File: src/rtl/store_buffer.sv
// Store buffer: in-order write-posting FIFO with load-side lookup.
// Define STORE_BUFFER_FORWARD_EN to forward pending stores instead of flagging rd_hazard.
module store_buffer #(
  parameter int DEPTH  = 4,
  parameter int ADDR_W = 16,
  parameter int DATA_W = 8
) (
  input  logic                      clk,
  input  logic                      rst,
  input  logic                      st_req,
  input  logic [ADDR_W-1:0]         st_addr,
  input  logic [DATA_W-1:0]         st_data,
  output logic                      st_ready,
  output logic                      mem_we,
  output logic [ADDR_W-1:0]         mem_waddr,
  output logic [DATA_W-1:0]         mem_wdata,
  input  logic                      mem_wready,
  input  logic [ADDR_W-1:0]         pc_addr,
  input  logic [ADDR_W-1:0]         data_addr,
  input  logic [DATA_W-1:0]         mem_pc_byte,
  input  logic [DATA_W-1:0]         mem_data_byte,
  output logic [2*DATA_W-1:0]       d_bus_in,
  output logic                      rd_hazard,
  output logic [$clog2(DEPTH):0]    count,
  output logic                      empty
);

  localparam int PW = $clog2(DEPTH);
  localparam int CW = PW + 1;

  logic [PW-1:0]     wp_q, wp_d;
  logic [PW-1:0]     rp_q, rp_d;
  logic [CW-1:0]     count_q, count_d;
  logic [ADDR_W-1:0] addr_q [DEPTH];
  logic [DATA_W-1:0] data_q [DEPTH];
  logic              push, pop;

  assign st_ready  = (count_q != CW'(DEPTH));
  assign empty     = (count_q == '0);
  assign mem_we    = !empty;
  assign mem_waddr = addr_q[rp_q];
  assign mem_wdata = data_q[rp_q];
  assign count     = count_q;
  assign push      = st_req && st_ready;
  assign pop       = mem_we && mem_wready;

  always_comb begin
    wp_d    = wp_q + PW'(push);
    rp_d    = rp_q + PW'(pop);
    count_d = count_q + CW'(push) - CW'(pop);
  end

  always_ff @(posedge clk or negedge rst) begin
    if (!rst) begin
      wp_q    <= '0;
      rp_q    <= '0;
      count_q <= '0;
    end else begin
      wp_q    <= wp_d;
      rp_q    <= rp_d;
      count_q <= count_d;
    end
  end

  always_ff @(posedge clk) begin
    if (push) begin
      addr_q[wp_q] <= st_addr;
      data_q[wp_q] <= st_data;
    end
  end

  // Scan oldest to newest so the last hit is the youngest store.
  logic          pc_hit, data_hit;
  logic [PW-1:0] idx;
`ifdef STORE_BUFFER_FORWARD_EN
  logic [DATA_W-1:0] pc_fwd, data_fwd;
`endif

  always_comb begin
    pc_hit   = 1'b0;
    data_hit = 1'b0;
    idx      = '0;
`ifdef STORE_BUFFER_FORWARD_EN
    pc_fwd   = '0;
    data_fwd = '0;
`endif
    for (int i = 0; i < DEPTH; i++) begin
      idx = rp_q + PW'(i);
      if (CW'(i) < count_q) begin
        if (addr_q[idx] == pc_addr) begin
          pc_hit = 1'b1;
`ifdef STORE_BUFFER_FORWARD_EN
          pc_fwd = data_q[idx];
`endif
        end
        if (addr_q[idx] == data_addr) begin
          data_hit = 1'b1;
`ifdef STORE_BUFFER_FORWARD_EN
          data_fwd = data_q[idx];
`endif
        end
      end
    end
  end

`ifdef STORE_BUFFER_FORWARD_EN
  assign d_bus_in  = {data_hit ? data_fwd : mem_data_byte,
                      pc_hit   ? pc_fwd   : mem_pc_byte};
  assign rd_hazard = 1'b0;
`else
  assign d_bus_in  = {mem_data_byte, mem_pc_byte};
  assign rd_hazard = pc_hit || data_hit;
`endif

endmodule

File: config.mk
export PLATFORM = ihp-sg13g2
export DESIGN_NAME = store_buffer
export DESIGN_NICKNAME = d
export VERILOG_FILES = /design/src/rtl/store_buffer.sv
export SDC_FILE = /design/constraint.sdc
export NUM_CORES = 1
export LEC_CHECK = 0
export BUFFER_PORTS_ARGS = -buffer_cell sg13g2_buf_2
export CAP_MARGIN = 20
export CELL_PAD_IN_SITES_DETAIL_PLACEMENT = 1
export CELL_PAD_IN_SITES_GLOBAL_PLACEMENT = 1
export CORE_AREA = 30 30 214 217
export CTS_CLUSTER_SIZE = 4
export DETAILED_ROUTE_END_ITERATION = 16
export DIE_AREA = 0 0 244 247
export PLACE_DENSITY = 0.77
export SETUP_SLACK_MARGIN = 0.1
export SLEW_MARGIN = 5
export SYNTH_ARGS = -nofsm -noshare
export SYNTH_HDL_FRONTEND = slang
export SYNTH_SLANG_ARGS = --single-unit
export TNS_END_PERCENT = 30
File: constraint.sdc
create_clock -name clk -period 3.1 [get_ports clk]
set_input_delay 0.465 -clock clk [delete_from_list [all_inputs] [get_ports clk]]
set_output_delay 0.465 -clock clk [all_outputs]
set_load 0.005 [all_outputs]
Word-level counts from Yosys, hierarchy flattened --
Memory sizes are Yosys's and may differ from the RTL's. Cells that the tools add are included.
Storage, ports and cells: register bits after elaboration 7, bits in writable memories 96, bits of input ports 76, word-level logic and storage cells 48, memories 2
Memories:
- addr_q | depth 4, bits a word 16, read ports 4, clocked after memory_dff 0, wr ports 1, RTL line 34 | logic [ADDR_W-1:0] addr_q [DEPTH];
- data_q | depth 4, bits a word 8, read ports 1, clocked after memory_dff 0, wr ports 1, RTL line 35 | logic [DATA_W-1:0] data_q [DEPTH];
Cells by class: $add $sub $neg 7, $lt $le $gt $ge 4, equality and inequality tests 9, multiplexer cells 18, reductions and logical operators 5
Operators by type and width (count):
- 16-bit equality test | 8
- 1-bit two-way mux | 18
- 1-bit by 3-bit < comparator with 1-bit output, first input constant | 2
- 2-bit by 3-bit < comparator with 1-bit output, first input constant | 2
- 2-bit by 1-bit adder with 2-bit output | 2
- 2-bit adder, second input constant | 2
- 3-bit by 1-bit adder with 3-bit output | 1
- 3-bit zero test | 1
- 3-bit inequality test, second input constant | 1
- 3-bit by 1-bit subtractor with 3-bit output | 1
- 2-bit by 1-bit adder with 2-bit output, second input constant | 1
- 1-bit logical AND | 2
- 1-bit zero test | 1
- 1-bit logical OR | 1

Longest topological paths before layout --
Gate-level depths: netlist of run 1. An unclocked memory read counts as a cell.
depth after elaboration 11, mapped depth 11

Worst setup path before layout of run 1 --
No wires, ideal clock.
path type register to output, from register rp_q[1], to output port rd_hazard, arrival time 1.282 ns, required time 2.635 ns, slack 1.353 ns, cell stages (with the launch flop) 11, path buffers 2, cell sequence dfrbpq_1 > buf_16 > buf_16 > mux2_1 > mux2_2 > xnor2_1 > nor4_1 > nand4_1 > nand2_1 > a21oi_2 > o21ai_1
On the way: word-level cells in the longest chain between the ends 11, elaborated cells on any way between the ends 29
RTL lines:
- start: declaration | RTL line 32 | logic [PW-1:0] rp_q, rp_d;
- start signal: assignment | RTL line 60 | rp_q <= rp_d;
- memory read 4 x 16 bit (*)
- 16-bit equality test, on equally long branches | RTL line 90, 96
- 1-bit two-way mux, on equally long branches | RTL line 90, 96
- 1-bit two-way mux | RTL line 89 | if (CW'(i) < count_q) begin
- 1-bit two-way mux, on equally long branches | RTL line 90, 96
- 1-bit two-way mux | RTL line 89
- 1-bit two-way mux, on equally long branches | RTL line 90, 96
- 1-bit two-way mux | RTL line 89
- 1-bit two-way mux, on equally long branches | RTL line 90, 96
- 1-bit two-way mux | RTL line 89
- 1-bit logical OR (*) | RTL line 112 | assign rd_hazard = pc_hit || data_hit;
- end: declaration | RTL line 23 | output logic rd_hazard,
Every way passes the cells marked *; elsewhere a longest branch is shown, timed or not.

Final worst setup path of run 1 --
Ends and elaborated chain as after synthesis.

==> results of run 1 <==
## state kept, by name, summed over array words and instances, names as in the netlist
signal / cells
addr_q: 64
count: 3
data_q: 32
rp_q: 2
wp_q: 2
## layout make-up
| type | instances | area, µm² |
|---|---|---|
| clock inverters | 9 | 48.99 |
| repair buffers | 129 | 1110 |
| clock buffers | 17 | 749.3 |
| multi-input cells | 424 | 7319 |
| flip-flops and latches | 103 | 5046 |
| tie cells | 96 | 696.7 |
| inverters | 8 | 45.36 |
| fillers | 2178 | 18950 |
## cells by family (layout without fill, tap and decap cells)
logic type / Yosys count / in the layout / synth area share [%]
buffers and inverters: 86 / 163 / 6.946
XOR/XNOR: 138 / 138 / 15.07
AO/OA/AOI/OAI: 17 / 17 / 1.364
other: 1 / 96 / 0.05459
multiplexers: 198 / 198 / 33.30
flip-flops: 103 / 103 / 37.95
AND/OR/NAND/NOR: 71 / 71 / 5.322
## final timing paths
kind / slack (ps) / cells past startpoint / to / startpoint
min: 320 / 1 / wp_q[0]$_DFF_PN0_ / wp_q[0]$_DFF_PN0_
min in group asynchronous: 430 / 1 / wp_q[1]$_DFF_PN0_ / rst
min reg2reg: 320 / 1 / wp_q[0]$_DFF_PN0_ / wp_q[0]$_DFF_PN0_
max in group asynchronous: 2650 / 1 / rp_q[1]$_DFF_PN0_ / rst
max reg2reg: 1510 / 7 / addr_q[3][13]$_DFFE_PP_ / count[0]$_DFF_PN0_
max: 370 / 11 / rd_hazard / rp_q[1]$_DFF_PN0_
## metal layers
metal   vias to the layer above  wire, µm
Metal2                     2324     14820
Metal1                     2551         -
Metal5                        -         0
Metal4                        0       485
Metal3                       49     13610
## report_power, final
group,internal [mW],switching [mW]
logic,2.35,1.93
registers,2.73,0.395
clock network,0.782,0.410
total,5.86,2.74
## critical path, cell delays in order, from the launching register on
cell      delay [ps]
dfrbpq_1         230
buf_1            210
buf_2            200
mux2_2           240
mux2_1           180
xnor2_1          110
nor4_1           180
nand4_1          140
nand2_1           90
a21oi_2           70
o21ai_1          190
buf_2            140
## stage by stage
step,hold slack (ps),area [µm²],instances,utilization [%]
global placement,298.6,14220,760,41.86
detailed placement,302.5,14220,760,41.86
global route,325.7,15020,786,44.21
floorplan,284.4,13990,709,-
finish,315.4,15020,786,44.21
CTS,316.5,15010,786,44.21
## cell usage in the layout, fill, tap and decap left out, drive strengths merged
cell,instances
nor2,3
a22oi,3
nand4,11
and2,1
buf,146
xnor2,30
a221oi,3
tiehi,96
nand2,10
dfrbpq,103
or2,3
xor2,108
o21ai,5
nand3,3
and4,1
nor4,29
nor2b,4
a21oi,6
mux4,41
or4,1
nand2b,1
mux2,157
inv,17
nand3b,1
nor3,3
==> metrics.txt, run 1 <==
status=complete, but fails checks; failing checks=fanout limit; GR Metal4 Demand/Resource=0.1923%; Resized Gates After CTS=0; First DRT Iteration DRCs=254; Setup Fix Bufs, Post-CTS=0; vias in the first global route=5,607; ranking of synthesized cells by area=dfrbpq_1, mux2_1, xor2_1; most instantiated cells after synthesis=mux2_1, xor2_1, dfrbpq_1; Max Slew Vio Count=0; Initial Util=39.15%; Seq cells post-synth=103; distinct cell type count after synthesis=32; P_leak=1220 nW; PwrDens=572.7 mW/mm²; Slew headroom=81.19%; # setup viols final=0; fraction of layout cells with a size suffix above 1=15.78%; Hold/Removal Path Class=reg2reg; number of max-cap violations=0; Longest Clk Path Bufs=2; die width=244 µm; RePlAce Congestion=0.5464; GRT overflow=0; Crit Path Category=reg2out; row count=49; Metal2 Use GR=14.79%; antenna-violating nets left=0; Clk Latency, worst-skew pair=300 ps; Yosys top cell area share=37.95%; Port Buffer Count=90; TritonCTS buffer count=17; clock-pin slew reported for the worst setup and hold paths after clock tree synthesis=30 ps; RSZ-0062 raised after global routing=false; GRT Util Overall=6.399%; Core Region=0.03396 mm²; final worst setup slack=373.0 ps; total wire length=28,920 µm; Yosys warnings=1; startpoint types=flip-flop; Die H=247 µm; Root Driver=buf_8; DIE AREA=0.06027 mm²; Via density=6.265; Final Cycle Share=87.97%; number of max-fanout violations in the final report=1; most crowded layer after global routing=Metal2; CP max FO=8; peak supply drop=4.848 mV; clock sink count=103; Crit path required time=2630 ps; Hold Buf Count CTS=0; IO Count=123; Syn Inst Count=614; Syn Std Cell Area=0.01330 mm²; CP arrival=2260 ps; Avg WL per Cell=36.79 µm; slew of the pin with the lowest slew margin=471.7 ps; clock skew=9.763 ps; antenna diode count=0; Final Hold Viols=0; Avg Inst Size Synth=21.65 µm²; most common cell in the netlist=mux2_1; f_max=366.7 MHz; pre-CTS setup slack=585.4 ps; routing usage on Metal3=10.96%; dominant synthesized flop cell=dfrbpq_1; via count=4,924; largest net degree at the start of global routing=17; CTS tree=done; H-tree levels=4; TAP cells=0; HPWL after DPL=23,860 µm; Final nets=855; Pwr Total=8.599 mW; initial antenna violation count=0; Fin Setup TNS=0 ps; first-pass GRT wire length=42,570 µm; Yosys top cell by area=dfrbpq_1; synthesis-to-layout area growth=12.94%; drt drc=0; CP Capture Type=output pin; first drt pass iteration count=4; Period minus WS final=2727 ps; post-synthesis sequential area ratio=37.95%
(Power assumes the default switching activity.)
==> run 2, diff against run 1 <==
Settings changed: CTS_BUF_LIST set to sg13g2_buf_4 sg13g2_buf_8.
==> run 2 against run 1 <==
The run still ends with fanout limit unresolved. Via count hardly changed. Sequential cell count unchanged. First-iteration DRC count decreased by 6.7%. Global-route usage about the same. Highest routed layer unchanged. Largest power group unchanged. Largest cell class unchanged. Sequential power about the same.
==> metrics.txt, run 2 (synthesized netlist as in run 1, its figures left out) <==
commonest non-fill, non-tap cell in the layout=mux2_1; most crowded layer after global routing=Metal2; H-tree levels=4 (unchanged); CP Cell Sequence=buf_1 > buf_1 > mux2_2 > mux2_1 > xnor2_1 > nor4_1 > nand4_1 > nand2_1 > a21oi_2 > o21ai_1 > buf_2; crit path buf inv count=3 (unchanged); initial antenna violation count=0 (unchanged); Fin Setup TNS=0 ps (unchanged); GRT overflow=0 (unchanged); Root Driver=buf_8; Slew headroom=81.03% (-0.16 points); Hold/Removal Path Class=reg2reg; CP arrival=2320 ps (+60 ps); Die H=247 µm (unchanged); routing usage on Metal3=10.89% (-0.063 points); Fin Hold WS=313.5 ps (-1.992 ps); Crit path required time=2630 ps (about the same); First DRT Iteration DRCs=237 (-6.7%); most frequent cells in the layout=mux2_1, xor2_1, dfrbpq_1; Crit Path Category=reg2out; Resized Gates After CTS=0 (unchanged); Critical-path top delay cell=mux2_2; CP delay by family, top=buffers and inverters; first-pass GRT wire length=42,330 µm (-0.58%); Hold Buf Count CTS=0 (unchanged); drt drc=0 (unchanged); largest net degree at the start of global routing=17 (unchanged); die width=244 µm (unchanged); Max Slew Vio Count=0 (unchanged); CP max FO=8 (unchanged); Core Region=0.03396 mm² (unchanged); synthesis-to-layout area growth=10.30%; PwrDens=556.2 mW/mm² (-2.9%); IO Count=123 (unchanged); # setup viols final=0 (unchanged); via count=4,920 (-0.081%); Largest Register=addr_q; first drt pass iteration count=4 (unchanged); status=complete, but fails checks; Clk Latency, worst-skew pair=240 ps (-60 ps); CP most frequent cell=buf_1; f_max=359.4 MHz (-2.0%); TritonCTS buffer count=17 (unchanged); failing checks=fanout limit; peak supply drop=4.148 mV (-14%); fraction of layout cells with a size suffix above 1=15.65% (-0.13 points); CTS tree=done; GRT Util Overall=6.364% (-0.035 points); TAP cells=0 (unchanged); Final Hold Viols=0 (unchanged); number of max-cap violations=0 (unchanged); startpoint types=flip-flop; clock sink count=103 (unchanged); clock-pin slew reported for the worst setup and hold paths after clock tree synthesis=30 ps (about the same); Port Buffer Count=90 (unchanged); antenna diode count=0 (unchanged); Initial Util=39.15% (unchanged); Longest Clk Path Bufs=2 (unchanged); total wire length=28,830 µm (-0.29%); clock skew=6.160 ps (-3.603 ps); Setup Fix Bufs, Post-CTS=0 (unchanged); row count=49 (unchanged); Final Cycle Share=89.74% (+1.8 points); HPWL after DPL=23,860 µm (unchanged); Avg WL per Cell=36.68 µm (-0.29%); number of max-fanout violations in the final report=1 (unchanged); RSZ-0062 raised after global routing=false; Metal2 Use GR=14.71% (-0.078 points); max reg flops=64 (unchanged); vias in the first global route=5,567 (-0.71%); P_leak=1232 nW (+1.0%); DIE AREA=0.06027 mm² (unchanged); antenna-violating nets left=0 (unchanged); slew of the pin with the lowest slew margin=475.6 ps (+3.937 ps); CP Capture Type=output pin; Final nets=855 (unchanged); RePlAce Congestion=0.5464 (unchanged); slowest stage delay, CP=260 ps (+20 ps); GR Metal4 Demand/Resource=0.1923% (unchanged); Via density=6.260 (about the same); Period minus WS final=2782 ps (+55.04 ps)
-- run 2: cell types whose count changed in the layout (fill, tap and decap cells not counted) --
cell / previous run / this run
buf_1: 33 / 34
buf_16: 16 / 0
buf_2: 96 / 95
buf_8: 1 / 17
-- run 2: report_power, final --
| group | internal, mW | total, mW | switching [mW] |
|---|---|---|---|
| clock network | 0.409 | 0.756 | 0.346 |
| logic | 2.35 | 4.28 | 1.93 |
| registers | 2.73 | 3.12 | 0.396 |
-- run 2: through the flow --
step / area (µm²) / power (mW) / setup slack [ps] / cells / util (%)
finish: 14670 / 8.157 / 317.9 / 786 / 43.18
global route: 14670 / 8.638 / 142.7 / 786 / 43.18
CTS: 14670 / 8.204 / 323.8 / 786 / 43.18
detailed placement: 14220 / 7.418 / 585.4 / 760 / 41.86
global placement: 14220 / 7.361 / 600.3 / 760 / 41.86
floorplan: 13990 / 6.387 / 1353 / 709 / -
-- run 2: worst paths after layout --
check,start,endpoint,slack (ps),cells past startpoint
worst max-delay path,rp_q[1]$_DFF_PN0_,rd_hazard,320,11
worst min-delay path,wp_q[0]$_DFF_PN0_,wp_q[0]$_DFF_PN0_,310,1
worst max register to register,count[0]$_DFF_PN0_,addr_q[3][13]$_DFFE_PP_,1510,7
worst min register to register,wp_q[0]$_DFF_PN0_,wp_q[0]$_DFF_PN0_,310,1
max in group asynchronous,rst,rp_q[1]$_DFF_PN0_,2590,1
min in group asynchronous,rst,rp_q[0]$_DFF_PN0_,490,1
-- run 2: routing by layer --
metal | wire length (µm) | vias to the layer above
Metal5 | 0 | -
Metal4 | 468 | 0
Metal3 | 13540 | 47
Metal2 | 14820 | 2327
Metal1 | - | 2546
-- run 2: cell type report --
class	count	area (µm²)
clock buffer	17	401.0
multi-input combinational	424	7319
fill	2201	19300
tie	96	696.7
inverter	8	45.36
timing repair buffer	129	1109
sequential	103	5046
clock inverter	9	48.99
==> run 3, diff against run 2 <==
Settings changed: ABC_AREA set to 1, CORE_AREA 30 30 214 217 to 30 30 228 231, DIE_AREA 0 0 244 247 to 0 0 258 261, PLACE_DENSITY 0.77 to 0.82, REMOVE_ABC_BUFFERS set to 1.
==> run 3 against run 2 <==
The run still ends with fanout limit unresolved. Die area rose by 12%. Maximum frequency rose by 0.33%. Final cell count rose by 87%. Non-clock buffer count rose by 48. Count of clock-buffer cells in the layout did not move. Area after synthesis rose by 16%. Synthesized cell count rose by 110%. Critical endpoint unchanged.
==> metrics.txt, run 3 <==
Non-Filler Instances=1,471 (+87%); First DRT Iteration DRCs=433 (+83%); distinct cell type count after synthesis=23 (-28%); initial antenna violation count=0 (unchanged); Critical-path top delay cell=dfrbpq_1; largest family of logic cells by synthesized area=simple AND/OR/NAND/NOR gates; Avg WL per Cell=27.51 µm (-25%); Longest Clk Path Bufs=2 (unchanged); Seq cells post-synth=103 (unchanged); H-tree levels=4 (unchanged); Avg Inst Size Synth=12.22 µm² (-44%); Root Driver=buf_8; Yosys warnings=1 (unchanged); CP Cell Sequence=buf_1 > buf_1 > buf_1 > nand2_1 > o21ai_1 > nand2_1 > nand2_2 > nor2_1 > nor2_1 > nand2_1 > nor2_1 > nand2_1 > nor2_2 > nor2_1 > nand2_2 > nand2_2 > nand2_2 > buf_2; largest net degree at the start of global routing=17 (unchanged); DIE AREA=0.06734 mm² (+12%); fillers=3,101 (+41%); Yosys top cell by area=dfrbpq_1; clock sink count=103 (unchanged); via count=8,387 (+70%); TAP cells=0 (unchanged); TritonCTS buffer count=17 (unchanged); Via density=5.702 (-8.9%); antenna diode count=0 (unchanged); status=complete, but fails checks; RSZ-0062 raised after global routing=false; f_max=360.6 MHz (+0.33%); slowest stage delay, CP=350 ps (+90 ps); Pwr Total=8.599 mW (+5.4%); Final Hold Viols=0 (unchanged); number of max-fanout violations in the final report=1 (unchanged); slew of the pin with the lowest slew margin=464.5 ps (-11.18 ps); Slew headroom=81.48% (+0.45 points); number of max-cap violations=0 (unchanged); GRT overflow=0 (unchanged); Period minus WS final=2773 ps (-9.089 ps); Fin Hold WS=283.3 ps (-30.13 ps); drt drc=0 (unchanged); Port Buffer Count=90 (unchanged); GRT Util Overall=7.939% (+1.6 points); PwrDens=512.9 mW/mm² (-7.8%); Final Cycle Share=89.45% (-0.29 points); fraction of layout cells with a size suffix above 1=14.34% (-1.3 points); synthesis-to-layout area growth=8.809%; # setup viols final=0 (unchanged); most frequent cells in the layout=nand2_1, o21ai_1, inv_1, nor2_1, nand3_1; commonest non-fill, non-tap cell in the layout=nand2_1; CP arrival=2310 ps (about the same); CP max FO=8 (unchanged); Clock Power Share=9.0% (-0.3 points); mux contribution to synthesized area=0% (-33 points); fraction of the mapped netlist area in simple logic gates=36.10% (+31 points); first drt pass iteration count=5 (+1); Initial Util=38.89% (-0.26 points); Max Slew Vio Count=0 (unchanged); sequential share of power=34.5% (-3.8 points); ranking of synthesized cells by area=dfrbpq_1, nand2_1, o21ai_1; row count=53 (+8.2%); die width=258 µm (+5.7%); first-pass GRT wire length=61,190 µm (+45%); CP Capture Type=output pin; Largest Register=addr_q; failing checks=fanout limit; Gate power share=56.5% (+4.0 points); Syn Std Cell Area=0.01541 mm² (+16%); startpoint types=flip-flop; Resized Gates After CTS=0 (unchanged); RePlAce Congestion=0.5570 (+1.9%); Post-Place Cells=1,442 (+90%); Core Region=0.03962 mm² (+17%); clock skew=15.59 ps (+9.431 ps); post-synthesis compound-gate area fraction=11.03% (+9.7 points); Crit Path Category=reg2out; Syn Inst Count=1,261 (+110%); HPWL after DPL=33,860 µm (+42%); most common cell in the netlist=nand2_1; post-synthesis xor/xnor area fraction=8.008% (-7.1 points); Final nets=1,540 (+80%); pre-CTS setup slack=460.4 ps (-125.0 ps); antenna-violating nets left=0 (unchanged); flop-to-flop setup slack=1490 ps (-20 ps); Yosys top cell area share=32.75% (-5.2 points); Clk Latency, worst-skew pair=250 ps (about the same); NetSw=3.832 mW (+44%); post-synthesis sequential area ratio=32.75% (-5.2 points); vias in the first global route=8,736 (+57%); dominant synthesized flop cell=dfrbpq_1; final worst setup slack=327.0 ps (+9.089 ps); max reg flops=64 (unchanged); clock-pin slew reported for the worst setup and hold paths after clock tree synthesis=40 ps (about the same); most instantiated cells after synthesis=nand2_1, o21ai_1, nor2_1; CTS tree=done; Sw Ratio=44.57% (+12 points); IO Count=123 (unchanged); Die H=261 µm (+5.7%); total wire length=40,470 µm (+40%); peak supply drop=15.26 mV (+270%); internal power=4.766 mW (-13%); P_leak=1333 nW (+8.2%); Hold/Removal Path Class=reg2reg; Crit path required time=2630 ps (about the same)
## run 3: changes by cell type in the layout (fill, tap and decap cells not counted), moves of 47 or more
cell     change
xnor2_1     +50
nand2_2     +75
buf_1       +47
nor2_1     +113
nand3_1    +106
nand2_1    +354
mux2_1     -148
o21ai_1    +152
inv_1      +100
xor2_1     -103
## run 3: cell type report
class / instances / area [µm²] / share of cell area, %
inverter: 109 / 611.5 / 3.647
clock inverter: 9 / 48.99 / 0.2922
multi-input combinational: 960 / 8497 / 50.68
tie: 96 / 696.7 / 4.156
clock buffer: 17 / 401.0 / 2.392
sequential: 103 / 5046 / 30.10
timing repair buffer: 177 / 1464 / 8.734
## run 3: metrics by stage
step | TNS [ps] | util, % | instance area (µm²)
after global routing | 0 | 42.32 | 16770
after global placement | 0 | 41.11 | 16290
after detailed placement | 0 | 41.11 | 16290
after floorplan | -835.8 | - | 14850
after CTS | 0 | 42.24 | 16740
final | 0 | 42.32 | 16770
## run 3: kinds of logic after synthesis
| logic type | after synthesis |
|---|---|
| xor gates and xnor gates | 85 |
| buffers and inverters | 197 |
| and+or+nand+nor | 690 |
| other | 1 |
| DFF | 103 |
| AOI/OAI and AO/OA | 185 |
## run 3: final timing paths
kind,from,cells after the start,end
worst max register to register,count[1]$_DFF_PN0_,7,addr_q[2][11]$_DFFE_PP_
min in group asynchronous,rst,1,rp_q[1]$_DFF_PN0_
max in group asynchronous,rst,1,count[0]$_DFF_PN0_
worst min register to register,wp_q[0]$_DFF_PN0_,1,wp_q[0]$_DFF_PN0_
worst max-delay path,rp_q[0]$_DFF_PN0_,18,rd_hazard
worst min-delay path,wp_q[0]$_DFF_PN0_,1,wp_q[0]$_DFF_PN0_
## run 3: worst max-delay path: cells and delay by family, from the launching register on
kind	cells	cell delay, ps
and+or+nand+nor	13	880
DFF	1	350
buffers and inverters	4	710
AOI/OAI and AO/OA	1	120
## run 3: power groups by stage
stage,clock network (mW),logic (mW),registers (mW)
after floorplan,0,3.16,2.98
after global placement,0,4.64,2.97
after detailed placement,0,4.80,2.99
after CTS,0.797,4.83,2.97
after global routing,0.846,5.44,3.02
final,0.775,4.86,2.97
## run 3: routing by layer
| layer | GRT usage, % | routed length [µm] | vias up |
|---|---|---|---|
| Metal1 | - | - | 4330 |
| Metal2 | 19.26 | 20840 | 3854 |
| Metal3 | 12.55 | 17590 | 203 |
| Metal4 | 0.6263 | 2037 | 0 |
| Metal5 | 0 | 0 | - |
## run 3: what timing repair did
action / in CTS / in global routing
setup endpoints to repair: 0 / 1
hold buffers: 0 / 0
setup buffers: 0 / 3
